<file path="config.mk">
export PLATFORM = asap7
export DESIGN_NAME = bcd_scan_counter
export DESIGN_NICKNAME = d
export VERILOG_FILES = /design/src/rtl/bcd_scan_counter.sv
export SDC_FILE = /design/constraint.sdc
export NUM_CORES = 1
export LEC_CHECK = 0
export ABC_AREA = 0
export BUFFER_PORTS_ARGS = -buffer_cell BUFx4_ASAP7_75t_R
export CORE_ASPECT_RATIO = 1.5
export CORE_MARGIN = 1
export CORE_UTILIZATION = 57
export CORNER = BC
export CTS_CLUSTER_SIZE = 14
export DETAILED_ROUTE_END_ITERATION = 8
export PLACE_DENSITY = 0.85
export SLEW_MARGIN = 20
export SYNTH_ARGS = -nofsm -noshare
export SYNTH_HDL_FRONTEND = slang
export SYNTH_SLANG_ARGS = --single-unit
</file>
<file path="constraint.sdc">
# times in ps, capacitances in fF
create_clock -name clk -period 270 [get_ports clk]
set_input_delay 0 -clock clk [delete_from_list [all_inputs] [get_ports clk]]
set_output_delay 0 -clock clk [all_outputs]
set_load 5 [all_outputs]
</file>
<file path="src/rtl/bcd_scan_counter.sv">
// Multi-digit BCD up/down counter with a multiplexed-display digit scanner.
// Optional BCD_SCAN_LEADING_BLANK_EN: drive 4'hF on bcd_out for leading zero digits.

module bcd_digit (
  input  logic [3:0] d_i,
  input  logic       ci_i,
  input  logic       up_i,
  output logic [3:0] nd_o,
  output logic       co_o
);
  always_comb begin
    nd_o = d_i;
    co_o = 1'b0;
    if (ci_i) begin
      if (up_i) begin
        if (d_i == 4'd9) begin
          nd_o = 4'd0;
          co_o = 1'b1;
        end else begin
          nd_o = d_i + 4'd1;
        end
      end else begin
        if (d_i == 4'd0) begin
          nd_o = 4'd9;
          co_o = 1'b1;
        end else begin
          nd_o = d_i - 4'd1;
        end
      end
    end
  end
endmodule

module bcd_scan_counter #(
  parameter int DIGITS   = 4,
  parameter int SCAN_DIV = 1000
) (
  input  logic                  clk,
  input  logic                  rst_n,
  input  logic                  en,
  input  logic                  up,
  input  logic                  load,
  input  logic [4*DIGITS-1:0]   load_val,
  output logic [4*DIGITS-1:0]   count,
  output logic                  carry,
  output logic [3:0]            bcd_out,
  output logic [DIGITS-1:0]     digit_sel
);
  localparam int IW = (DIGITS > 1) ? $clog2(DIGITS) : 1;
  localparam int DW = $clog2(SCAN_DIV);

  logic [DIGITS-1:0][3:0] count_q, count_d, step, ld_san;
  logic [DIGITS:0]        cy;
  logic                   carry_q, carry_d;
  logic [DW-1:0]          div_q, div_d;
  logic [IW-1:0]          idx_q, idx_d;
  logic [DIGITS-1:0]      sel_q, sel_d;
  logic [3:0]             bcd_q, bcd_d;

  // Ripple carry/borrow chain; en is the carry into digit 0.
  assign cy[0] = en;

  genvar g;
  generate
    for (g = 0; g < DIGITS; g++) begin : g_dig
      bcd_digit u_dig (
        .d_i  (count_q[g]),
        .ci_i (cy[g]),
        .up_i (up),
        .nd_o (step[g]),
        .co_o (cy[g+1])
      );
      assign ld_san[g] = (load_val[4*g +: 4] > 4'd9) ? 4'd0 : load_val[4*g +: 4];
    end
  endgenerate

  always_comb begin
    count_d = count_q;
    carry_d = 1'b0;
    if (load) begin
      count_d = ld_san;
    end else if (en) begin
      count_d = step;
      carry_d = cy[DIGITS];
    end
  end

  always_comb begin
    div_d = div_q + DW'(1);
    idx_d = idx_q;
    if (div_q == DW'(SCAN_DIV - 1)) begin
      div_d = '0;
      idx_d = (idx_q == IW'(DIGITS - 1)) ? '0 : idx_q + IW'(1);
    end
  end

  always_comb begin
    sel_d = '0;
    for (int i = 0; i < DIGITS; i++) sel_d[i] = (idx_q == IW'(i));
  end

`ifdef BCD_SCAN_LEADING_BLANK_EN
  // hz[i]: digit i and every digit above it are zero.
  logic [DIGITS-1:0] hz;
  always_comb begin
    hz[DIGITS-1] = (count_q[DIGITS-1] == 4'd0);
    for (int i = DIGITS - 2; i >= 0; i--) hz[i] = hz[i+1] && (count_q[i] == 4'd0);
    bcd_d = (idx_q != '0 && hz[idx_q]) ? 4'hF : count_q[idx_q];
  end
`else
  always_comb begin
    bcd_d = count_q[idx_q];
  end
`endif

  always_ff @(posedge clk) begin
    if (!rst_n) begin
      count_q <= '0;
      carry_q <= 1'b0;
      div_q   <= '0;
      idx_q   <= '0;
      sel_q   <= DIGITS'(1);
      bcd_q   <= 4'h0;
    end else begin
      count_q <= count_d;
      carry_q <= carry_d;
      div_q   <= div_d;
      idx_q   <= idx_d;
      sel_q   <= sel_d;
      bcd_q   <= bcd_d;
    end
  end

  assign count     = count_q;
  assign carry     = carry_q;
  assign bcd_out   = bcd_q;
  assign digit_sel = sel_q;
endmodule

</file>
==> out/summary.txt, run 1 <==
===========================================================================
Worst setup margin                                                 52.64 ps
Maximum number of pins on one net before global-route repair             33
Number of I/O pins                                                       46
Mean area per synthesized cell                                   0.1166 um2
DIE AREA                                                          102.0 um2
Count of buffers from port buffering                                     45
Area share of the largest cell type after synthesis                  0.2909
Highest Clock Rate                                                 4601 MHz
Dominant cell type by count on the critical path               OR3x1_ASAP7_75t_R
RR Startpoint                                                      div_q[0]
Area of the core region                                           63.51 um2
Number of hold-slack violations in the final timing report                0
Required time at the worst-slack endpoint                            303 ps
Post-route clock skew                                              3.251 ps
Number of antenna diodes                                                  0
Remaining global-route overflow                                           0
Antenna violation net count after detailed routing                        0
Count of state elements after synthesis                                  37
Setup TNS                                                              0 ps
Delay of the slowest cell on the worst path                           52 ps
DRC errors left                                                           0
Most common library cells after synthesis                      DFFHQNx1_ASAP7_75t_R, INVx1_ASAP7_75t_R, AND3x1_ASAP7_75t_R
Hold wc startpoint                                              load_val[3]
Top-count cell post-synth                                      DFFHQNx1_ASAP7_75t_R
Areal power density over the cells                             12680 nW/um2
Synth Instances                                                         318
Final critical-path share of the clock period                        0.8050
Detailed-route wire length per cell                                1.634 um
Count of cell types in the netlist                                       33
Root buf cell                                                  BUFx2_ASAP7_75t_R
Worst min path class                                           input pin to register
Standard-cell rows                                                       36
Per-cell via count in the routed design                               6.786
Maximum ir drop on the vdd rail                                  0.003240 V
Kind of critical path                                          register to register
Worst slew margin                                                    0.6139
Synth area leaders                                             DFFHQNx1_ASAP7_75t_R, OA211x2_ASAP7_75t_R, AND3x1_ASAP7_75t_R
Number of warning messages in the yosys log                               1
Via count of the first global-routing pass                             2841
Slowest stage cell on the critical path                        DFFHQNx1_ASAP7_75t_R
CP Launch Point                                                    div_q[0]
Top flip-flop cell by instance count after synthesis           DFFHQNx1_ASAP7_75t_R
DR iter-0 viols                                                         102
Kind of cell adding the most delay to the critical path        simple AND/OR/NAND/NOR gates
Total routing resource utilization after global routing             0.08882
Total vias in the final route                                          2945
Number of sinks handled by clock tree synthesis                          37
Clock-pin slew on the worst setup and hold paths                      27 ps
Die H                                                              11.88 um
Wire length of the first global-routing pass                        1194 um
Fin crit period                                                    217.4 ps
Final Max Slew Viols                                                      0
Share of layout cells above drive strength 1                         0.4006
Number of max-cap violations                                              0
Status                                                         finished clean
Total leakage power                                                28.22 nW
Placer congestion estimate                                           0.5685
Count of endpoints failing setup in the final report                      0
Number of CTS-inserted buffers                                            5
Unrepaired setup endpoints after global routing                       false
Area growth, synth to finish                                         18.71%
Actual transition at the worst max-transition pin                  123.5 ps
Synth Cell Area                                                   37.09 um2
Startpoint types                                                   register
Yosys top cell by area                                         DFFHQNx1_ASAP7_75t_R
Dpl hpwl                                                           521.4 um
Die width                                                          8.586 um
Net Count, Synth                                                        339
Worst-skew pair later-pin latency                                     40 ps
CP bufs+invs                                                              0
Final nets                                                              382
Htree depth                                                               2
Initial DRT Pass Iterations                                               4
Data arrival, critical path                                          251 ps
Element type at the critical path end                              register
Crit-path cells                                                OR4x1, OR3x1, OR2x2, OR3x1, XOR2x2, AND2x4
DRT Wirelength                                                       709 um
Async set-or-reset flop fraction in the synthesized netlist               0
Worst slack at placement                                           51.57 ps
Post-CTS resize count                                                     0
TritonCTS clock tree                                                  built
Buffer depth of the longest clock path                                    2
Seq/Total Area, Yosys                                                0.2909
Starting utilization of the core area                                0.5840
Maximum fanout along the worst path                                       5
===========================================================================
repair_timing:
item | in CTS | in global routing
endpoints found under the hold margin | 23 | 0
hold buffers | 16 | 0
setup buffers | 0 | 0
state kept, by name, indices dropped and copies added, names as in the netlist:
signal     count
count         16
div_q         10
bcd_out        4
digit_sel      4
idx_q          2
carry          1
metal layers:
layer | up-vias | wire, um | global-route usage
M7 | - | 0 | 0
M6 | 0 | 0 | 0
M4 | 37 | 47 | 0.02104
M3 | 143 | 381 | 0.2068
M5 | 0 | 40 | 0.04083
M2 | 1567 | 239 | 0.1603
M1 | 1198 | - | -
logic make-up after synthesis:
logic type	Yosys count	share of synthesized area
AND/OR/NAND/NOR	113	0.2771
AO/OA/AOI/OAI	93	0.2846
buffers and inverters	64	0.09945
flip-flops	37	0.2909
XOR/XNOR	11	0.04796
worst register-to-register path, stage delays in order, from the launching register on:
cell and delay, ps:
DFFHQNx1_ASAP7_75t_R 52, OR4x1_ASAP7_75t_R 40, OR3x1_ASAP7_75t_R 29, OR2x2_ASAP7_75t_R 26, OR3x1_ASAP7_75t_R 26, XOR2x2_ASAP7_75t_R 26, AND2x4_ASAP7_75t_R 13
final timing paths:
path / cells after the start / end / slack [ps]
worst min register to register: 1 / div_q[7] / 48
worst min-delay path: 5 / count[0] / 3
worst max register to register: 6 / div_q[9] / 53
worst max-delay path: 6 / div_q[9] / 53
cells in the final DEF, fill, tap and decap left out, types with 2 or more instances in the layout:
cell type,instances
OA21x2_ASAP7_75t_R,13
OA211x2_ASAP7_75t_R,23
AND4x1_ASAP7_75t_R,6
XOR2x2_ASAP7_75t_R,4
INVx2_ASAP7_75t_R,5
AO21x1_ASAP7_75t_R,21
XNOR2x2_ASAP7_75t_R,6
AO221x1_ASAP7_75t_R,6
INVx1_ASAP7_75t_R,34
AO32x1_ASAP7_75t_R,3
AOI21x1_ASAP7_75t_R,8
NAND2x1_ASAP7_75t_R,18
NOR2x1_ASAP7_75t_R,9
BUFx4_ASAP7_75t_R,45
AND2x2_ASAP7_75t_R,15
OR3x1_ASAP7_75t_R,20
DFFHQNx1_ASAP7_75t_R,37
OAI21x1_ASAP7_75t_R,12
OR2x2_ASAP7_75t_R,6
AND3x1_ASAP7_75t_R,27
BUFx2_ASAP7_75t_R,21
OR4x1_ASAP7_75t_R,8
AOI22x1_ASAP7_75t_R,2
area by class of cell:
type,instances,area (um2)
clock buffer,7,0.9185
clock inverter,1,0.07290
fill,330,19.48
inverter,39,1.779
multi-input combinational,217,22.61
sequential,37,10.79
tap,72,2.100
timing repair buffer,61,5.759
power breakdown:
| part | internal [mW] | switching (mW) | leakage [nW] |
|---|---|---|---|
| clock network | 0.0851 | 0.0745 | 0.810 |
| registers | 0.217 | 0.0202 | 5.99 |
| logic | 0.0853 | 0.0756 | 21.4 |
| total | 0.388 | 0.170 | 28.2 |
stage by stage:
| stage | util | cells | cell area (um2) | hold WS, ps | total power, mW |
|---|---|---|---|---|---|
| after detailed placement | 0.6593 | 410 | 41.87 | 22.68 | 0.4005 |
| after CTS | 0.6933 | 434 | 44.03 | 1.610 | 0.5591 |
| after floorplan | - | 318 | 37.09 | 2.701 | 0.3707 |
| after global routing | 0.6933 | 434 | 44.03 | 0.7150 | 0.5732 |
| final | 0.6933 | 434 | 44.03 | 2.921 | 0.5583 |
| after global placement | 0.6593 | 410 | 41.87 | 22.64 | 0.3993 |
(Power assumes the default switching activity.)
==> run 2, diff against run 1 <==
- ABC_AREA: 0 -> 1
- CORE_UTILIZATION: 57 -> 58
- PLACE_DENSITY: 0.85 -> 0.86
- clock period: 270 -> 210 ps (I/O delays scaled with it)
==> run 2 against run 1 <==
Via count decreased by 0.95%. Area after synthesis rose by 5.8%. Routed wire length rose by 9.0%. Largest cell class unchanged. Highest routed layer unchanged.
==> out/summary.txt, run 2 <==
===========================================================================
Number of sinks handled by clock tree synthesis                          37   unchanged
DIE AREA                                                          105.2 um2   +3.2%
Flip-flop and latch area                                          10.79 um2   unchanged
Total area of multi-input combinational cells                     23.68 um2   +4.7%
Finished Cell Area                                                48.04 um2   +9.1%
Count of endpoints failing setup in the final report                      0   unchanged
Net Count, Synth                                                        360   +6.2%
Total leakage power                                                29.74 nW   +5.4%
Placer congestion estimate                                           0.5413   -4.8%
Number of antenna diodes                                                  0   unchanged
Maximum ir drop on the vdd rail                                  0.005544 V   +71%
Post-route non-filler standard cell count                               486   +12%
Required time at the worst-slack endpoint                            245 ps   -58 ps
Async set-or-reset flop fraction in the synthesized netlist               0   unchanged
Worst min path class                                           input pin to register
DR iter-0 viols                                                          27   -74%
Die width                                                          8.716 um   +1.5%
Root buf cell                                                  BUFx2_ASAP7_75t_R
DRT Wirelength                                                       773 um   +9.0%
Synth Instances                                                         339   +6.6%
Seq/Total Area, Yosys                                                0.2749   -0.01599
Kind of critical path                                          register to register
Total instance count after detailed placement                           455   +11%
Synth Cell Area                                                   39.25 um2   +5.8%
Leading cell types in the layout, fill and taps excluded       INVx1_ASAP7_75t_R, BUFx4_ASAP7_75t_R, DFFHQNx1_ASAP7_75t_R
Unrepaired setup endpoints after global routing                       false
Count of fill cells added during filler insertion                       323   -2.1%
Area of the core region                                           66.35 um2   +4.5%
Post-route clock skew                                              3.842 ps   +0.5911 ps
Share of layout cells above drive strength 1                         0.3908   -0.009776
Data arrival, critical path                                          231 ps   -19 ps
Standard-cell rows                                                       37   +2.8%
Synth area leaders                                             DFFHQNx1_ASAP7_75t_R, NOR2x1_ASAP7_75t_R, NAND2x1_ASAP7_75t_R
Worst-skew pair later-pin latency                                     40 ps   about the same
Number of I/O pins                                                       46   unchanged
Top flip-flop cell by instance count after synthesis           DFFHQNx1_ASAP7_75t_R
Htree depth                                                               2   unchanged
Highest Clock Rate                                                 5102 MHz   +11%
Total routing resource utilization after global routing             0.09605   +0.007223
Initial DRT Pass Iterations                                               3   -1
Number of CTS-inserted buffers                                            5   unchanged
Post-layout power                                                 0.7619 mW   +36%
Area share of the largest cell type after synthesis                  0.2749   -0.01599
Antenna violation net count after detailed routing                        0   unchanged
Final nets                                                              432   +13%
Buffer depth of the longest clock path                                    2   unchanged
DRC errors left                                                           0   unchanged
Areal power density over the cells                             15860 nW/um2   +25%
Via count of the first global-routing pass                             2984   +5.0%
Number of hold-slack violations in the final timing report                0   unchanged
Count of buffers from port buffering                                     45   unchanged
Startpoint types                                                   register
Area growth, synth to finish                                         22.40%
Mean area per synthesized cell                                   0.1158 um2   -0.74%
Utilization after layout                                             0.7240   +0.03072
Count of cell types in the netlist                                       33   unchanged
Dpl hpwl                                                           613.8 um   +18%
Total vias in the final route                                          2917   -0.95%
Worst slew margin                                                    0.8122   +0.1982
Fin crit period                                                    196.0 ps   -21.35 ps
Element type at the critical path end                              register
Detailed-route wire length per cell                                1.591 um   -2.6%
Number of warning messages in the yosys log                               1   unchanged
Worst setup margin                                                 13.98 ps   -38.65 ps
Final Max Slew Viols                                                      0   unchanged
Maximum number of pins on one net before global-route repair             20   -39%
Top-count cell post-synth                                      INVx1_ASAP7_75t_R
Status                                                         finished clean
Worst slack at placement                                           13.67 ps   -37.90 ps
Remaining global-route overflow                                           0   unchanged
Die H                                                              12.07 um   +1.6%
Actual transition at the worst max-transition pin                  60.11 ps   -63.43 ps
Setup TNS                                                              0 ps   unchanged
Count of state elements after synthesis                                  37   unchanged
Clock-pin slew on the worst setup and hold paths                      28 ps   about the same
Maximum fanout along the worst path                                       7   +2
Most common library cells after synthesis                      INVx1_ASAP7_75t_R, DFFHQNx1_ASAP7_75t_R, NOR2x1_ASAP7_75t_R
Max reg flops                                                            16   unchanged
Wire length of the first global-routing pass                        1313 um   +10%
Per-cell via count in the routed design                               6.002   -12%
Yosys top cell by area                                         DFFHQNx1_ASAP7_75t_R
Instance area at placement                                        45.37 um2   +8.4%
Final critical-path share of the clock period                        0.9334   +0.1284
Hold WS                                                           0.1573 ps   -2.764 ps
TritonCTS clock tree                                                  built
Starting utilization of the core area                                0.5915   +0.007475
Most common cell after layout, fill and taps aside             INVx1_ASAP7_75t_R
Number of max-cap violations                                              0   unchanged
===========================================================================
-- run 2: area by class of cell --
type | instances | share of cell area
multi-input cells | 225 | 0.4929
inverters | 60 | 0.05979
clock buffers | 7 | 0.01912
repair buffers | 82 | 0.1572
well taps | 74 | 0.04492
clock inverters | 1 | 0.001517
flip-flops and latches | 37 | 0.2246
-- run 2: critical path, cell delays in order (launching register included) --
cell and delay [ps]:
DFFHQNx1_ASAP7_75t_R 63, NAND2x2_ASAP7_75t_R 20, OAI21x1_ASAP7_75t_R 16, NAND3x2_ASAP7_75t_R 20
NOR2x2_ASAP7_75t_R 12, AOI21x1_ASAP7_75t_R 26, NOR2x1_ASAP7_75t_R 22, NOR2x2_ASAP7_75t_R 9
-- run 2: logic make-up (layout without fill, tap and decap cells) --
group | after synthesis | count (layout) | share of synthesized area
AND/OR/NAND/NOR | 121 | 121 | 0.3001
buffers and inverters | 77 | 150 | 0.1218
XOR/XNOR | 9 | 9 | 0.03715
AO/OA/AOI/OAI | 95 | 95 | 0.2660
flip-flops | 37 | 37 | 0.2749
-- run 2: power breakdown --
part / internal, mW / switching (mW) / total (mW)
Clock: 0.110 / 0.0975 / 0.207
Sequential: 0.280 / 0.0182 / 0.298
Combinational: 0.123 / 0.134 / 0.257
-- run 2: final timing paths --
kind	depth (start not counted)	slack (ps)	startpoint	to
worst min register to register	1	45	div_q[0]	div_q[0]
worst max-delay path	7	14	count[0]	count[15]
worst min-delay path	5	0.2	load_val[12]	count[12]
worst max register to register	7	14	count[0]	count[15]
-- run 2: routing by layer --
layer / track usage / wire, um
M7: 0 / 0
M6: 0 / 0
M3: 0.2388 / 453
M2: 0.1693 / 245
M4: 0.02176 / 48
M5: 0.02797 / 25
-- run 2: repair_timing --
action | CTS | global route
endpoints found under the hold margin | 21 | 1
gates resized for setup | 0 | 0
hold buffers | 22 | 1
setup buffers | 0 | 0
==> run 3, diff against run 2 <==
- ABC_AREA: 1 -> default
- CORE_UTILIZATION: 58 -> 57
- PLACE_DENSITY: 0.86 -> 0.85
==> run 3 against run 2 <==
Count of clock-buffer cells in the layout up 1. Total power up 2.3%. Global-route usage down 0.31 points. Via count up 5.0%. First-iteration DRC count up 89%. Register-to-register slack worse by 11 ps. Non-clock buffer count down 4. Core utilization down 0.29 points. Routed wire length down 3.0%. Critical path type unchanged. Largest cell class unchanged.
==> out/summary.txt, run 3 (synthesis gave the netlist of run 1 again) <==
===========================================================================
Number of I/O pins                                                       46   unchanged
Die H                                                              11.88 um   -1.6%
Area of the core region                                           63.51 um2   -4.3%
Root buf cell                                                  BUFx2_ASAP7_75t_R
DIE AREA                                                          102.0 um2   -3.1%
Total routing resource utilization after global routing             0.09297   -0.003080
Flip-flop and latch area                                          10.79 um2   unchanged
Die width                                                          8.586 um   -1.5%
Element type at the critical path end                              register
Kind of critical path                                          register to register
Worst-skew pair later-pin latency                                     40 ps   about the same
Starting utilization of the core area                                0.5840   -0.007475
Per-cell via count in the routed design                               6.794   +13%
Via count of the first global-routing pass                             2983   -0.034%
Final critical-path share of the clock period                        0.9875   +0.05406
Number of CTS-inserted buffers                                            5   unchanged
Maximum number of pins on one net before global-route repair             33   +65%
Maximum fanout along the worst path                                       5   -2
CP Launch Point                                                    div_q[0]
Max reg flops                                                            16   unchanged
Detailed-route wire length per cell                                1.663 um   +4.6%
Minimum setup slack among reg-to-reg paths                             3 ps   -11 ps
Fin crit period                                                    207.4 ps   +11.35 ps
Total leakage power                                                30.42 nW   +2.3%
R2r endpoint                                                       div_q[9]
Htree depth                                                               2   unchanged
Number of hold-slack violations in the final timing report                0   unchanged
Initial DRT Pass Iterations                                               4   +1
Number of max-cap violations                                              0   unchanged
Instance area at placement                                        43.36 um2   -4.4%
Number of antenna diodes                                                  0   unchanged
Worst slew margin                                                    0.6855   -0.1267
Setup TNS                                                              0 ps   unchanged
Actual transition at the worst max-transition pin                  100.6 ps   +40.53 ps
Areal power density over the cells                             17030 nW/um2   +7.4%
Finished Cell Area                                                45.80 um2   -4.7%
Antenna violation net count after detailed routing                        0   unchanged
Status                                                         finished clean
Required time at the worst-slack endpoint                            243 ps   -2 ps
Remaining global-route overflow                                           0   unchanged
Leading cell types in the layout, fill and taps excluded       BUFx4_ASAP7_75t_R, DFFHQNx1_ASAP7_75t_R, INVx1_ASAP7_75t_R
R2R cell count                                                            6   -1
TritonCTS clock tree                                                  built
Final Max Slew Viols                                                      0   unchanged
Dpl hpwl                                                             563 um   -8.3%
Count of endpoints failing setup in the final report                      0   unchanged
Data arrival, critical path                                          241 ps   +9 ps
Count of buffers from port buffering                                     45   unchanged
Clock-pin slew on the worst setup and hold paths                      26 ps   -2 ps
Buffer depth of the longest clock path                                    2   unchanged
Share of layout cells above drive strength 1                         0.4274   +0.03666
Most common cell after layout, fill and taps aside             BUFx4_ASAP7_75t_R
Critical Path End                                                  div_q[9]
Total area of multi-input combinational cells                     22.61 um2   -4.5%
Wire length of the first global-routing pass                        1257 um   -4.3%
Total vias in the final route                                          3064   +5.0%
Number of sinks handled by clock tree synthesis                          37   unchanged
RR Startpoint                                                      div_q[0]
Startpoint types                                                   register
Worst min path class                                           input pin to register
Maximum ir drop on the vdd rail                                  0.005056 V   -8.8%
Hold wc startpoint                                             load_val[15]
Count of fill cells added during filler insertion                       330   +2.2%
Highest Clock Rate                                                 4822 MHz   -5.5%
Standard-cell rows                                                       36   -2.7%
DRC errors left                                                           0   unchanged
Unrepaired setup endpoints after global routing                       false
Final nets                                                              399   -7.6%
Post-layout power                                                 0.7798 mW   +2.3%
Area growth, synth to finish                                         23.47%
Placer congestion estimate                                           0.5440   +0.50%
DR iter-0 viols                                                          51   +89%
Post-route clock skew                                              3.944 ps   +0.1020 ps
DRT Wirelength                                                       750 um   -3.0%
===========================================================================
==> run 3: cell count changes in the layout (fill, tap and decap cells not counted), sizes merged, moves of 7 or more <==
cell,delta
NOR2,-35
INV,-22
OA211,+21
OR3,+20
NAND2,-16
AOI21,-12
AND3,+8
OAI22,-8
AO21,-7
XNOR2,+7
==> run 3: repair_timing <==
action                                  in CTS  in global routing
hold buffers                                15                  1
setup buffers                                0                  0
endpoints found under the setup margin       0                  0
gates resized for setup                      0                  0
hold endpoints to repair                    22                  1
==> run 3: per-stage QoR <==
stage | hold WS, ps | setup WS (ps) | util | instances
6_report | 2.568 | 2.631 | 0.7211 | 451
5_1_grt | 2.144 | 0.4390 | 0.7211 | 451
4_1_cts | 0.5630 | 3.445 | 0.7199 | 450
3_5_place_dp | 23.26 | 1.436 | 0.6827 | 427
3_3_place_gp | 22.52 | 4.507 | 0.6827 | 427
2_1_floorplan | 2.701 | 0.7237 | - | 318
==> run 3: critical path, cell delays in order (launching register included) <==
cell                  delay (ps)
DFFHQNx1_ASAP7_75t_R          52
OR4x1_ASAP7_75t_R             32
OR3x1_ASAP7_75t_R             27
OR2x2_ASAP7_75t_R             25
OR3x1_ASAP7_75t_R             26
XOR2x2_ASAP7_75t_R            26
AND2x4_ASAP7_75t_R            13
==> run 3: cell type report <==
type	count	share of cell area
clock buffer	8	0.02770
multi-input combinational	217	0.4938
inverter	39	0.03884
timing repair buffer	78	0.1582
tap	72	0.04585
sequential	37	0.2356
==> run 3: worst min path at each step <==
stage          cells past startpoint  slack [ps]        end
6_report                           5           3  count[15]
5_1_grt                            3           2  count[10]
4_1_cts                            3         0.6   count[7]
3_5_place_dp                       3          23  count[13]
3_3_place_gp                       3          23  count[13]
2_1_floorplan                      2           3  count[13]
==> run 3: metal layers <==
layer / global-route usage / routed length, um / vias to the layer above
M7: 0 / 0 / -
M6: 0 / 0 / 0
M5: 0.03701 / 40 / 0
M4: 0.02223 / 60 / 41
M3: 0.2246 / 417 / 176
M2: 0.1631 / 232 / 1615
M1: - / - / 1232
==> run 3: power breakdown <==
part | switching (mW) | total [mW] | internal, mW
clock | 0.0953 | 0.255 | 0.160
sequential | 0.0182 | 0.298 | 0.280
combinational | 0.108 | 0.227 | 0.119
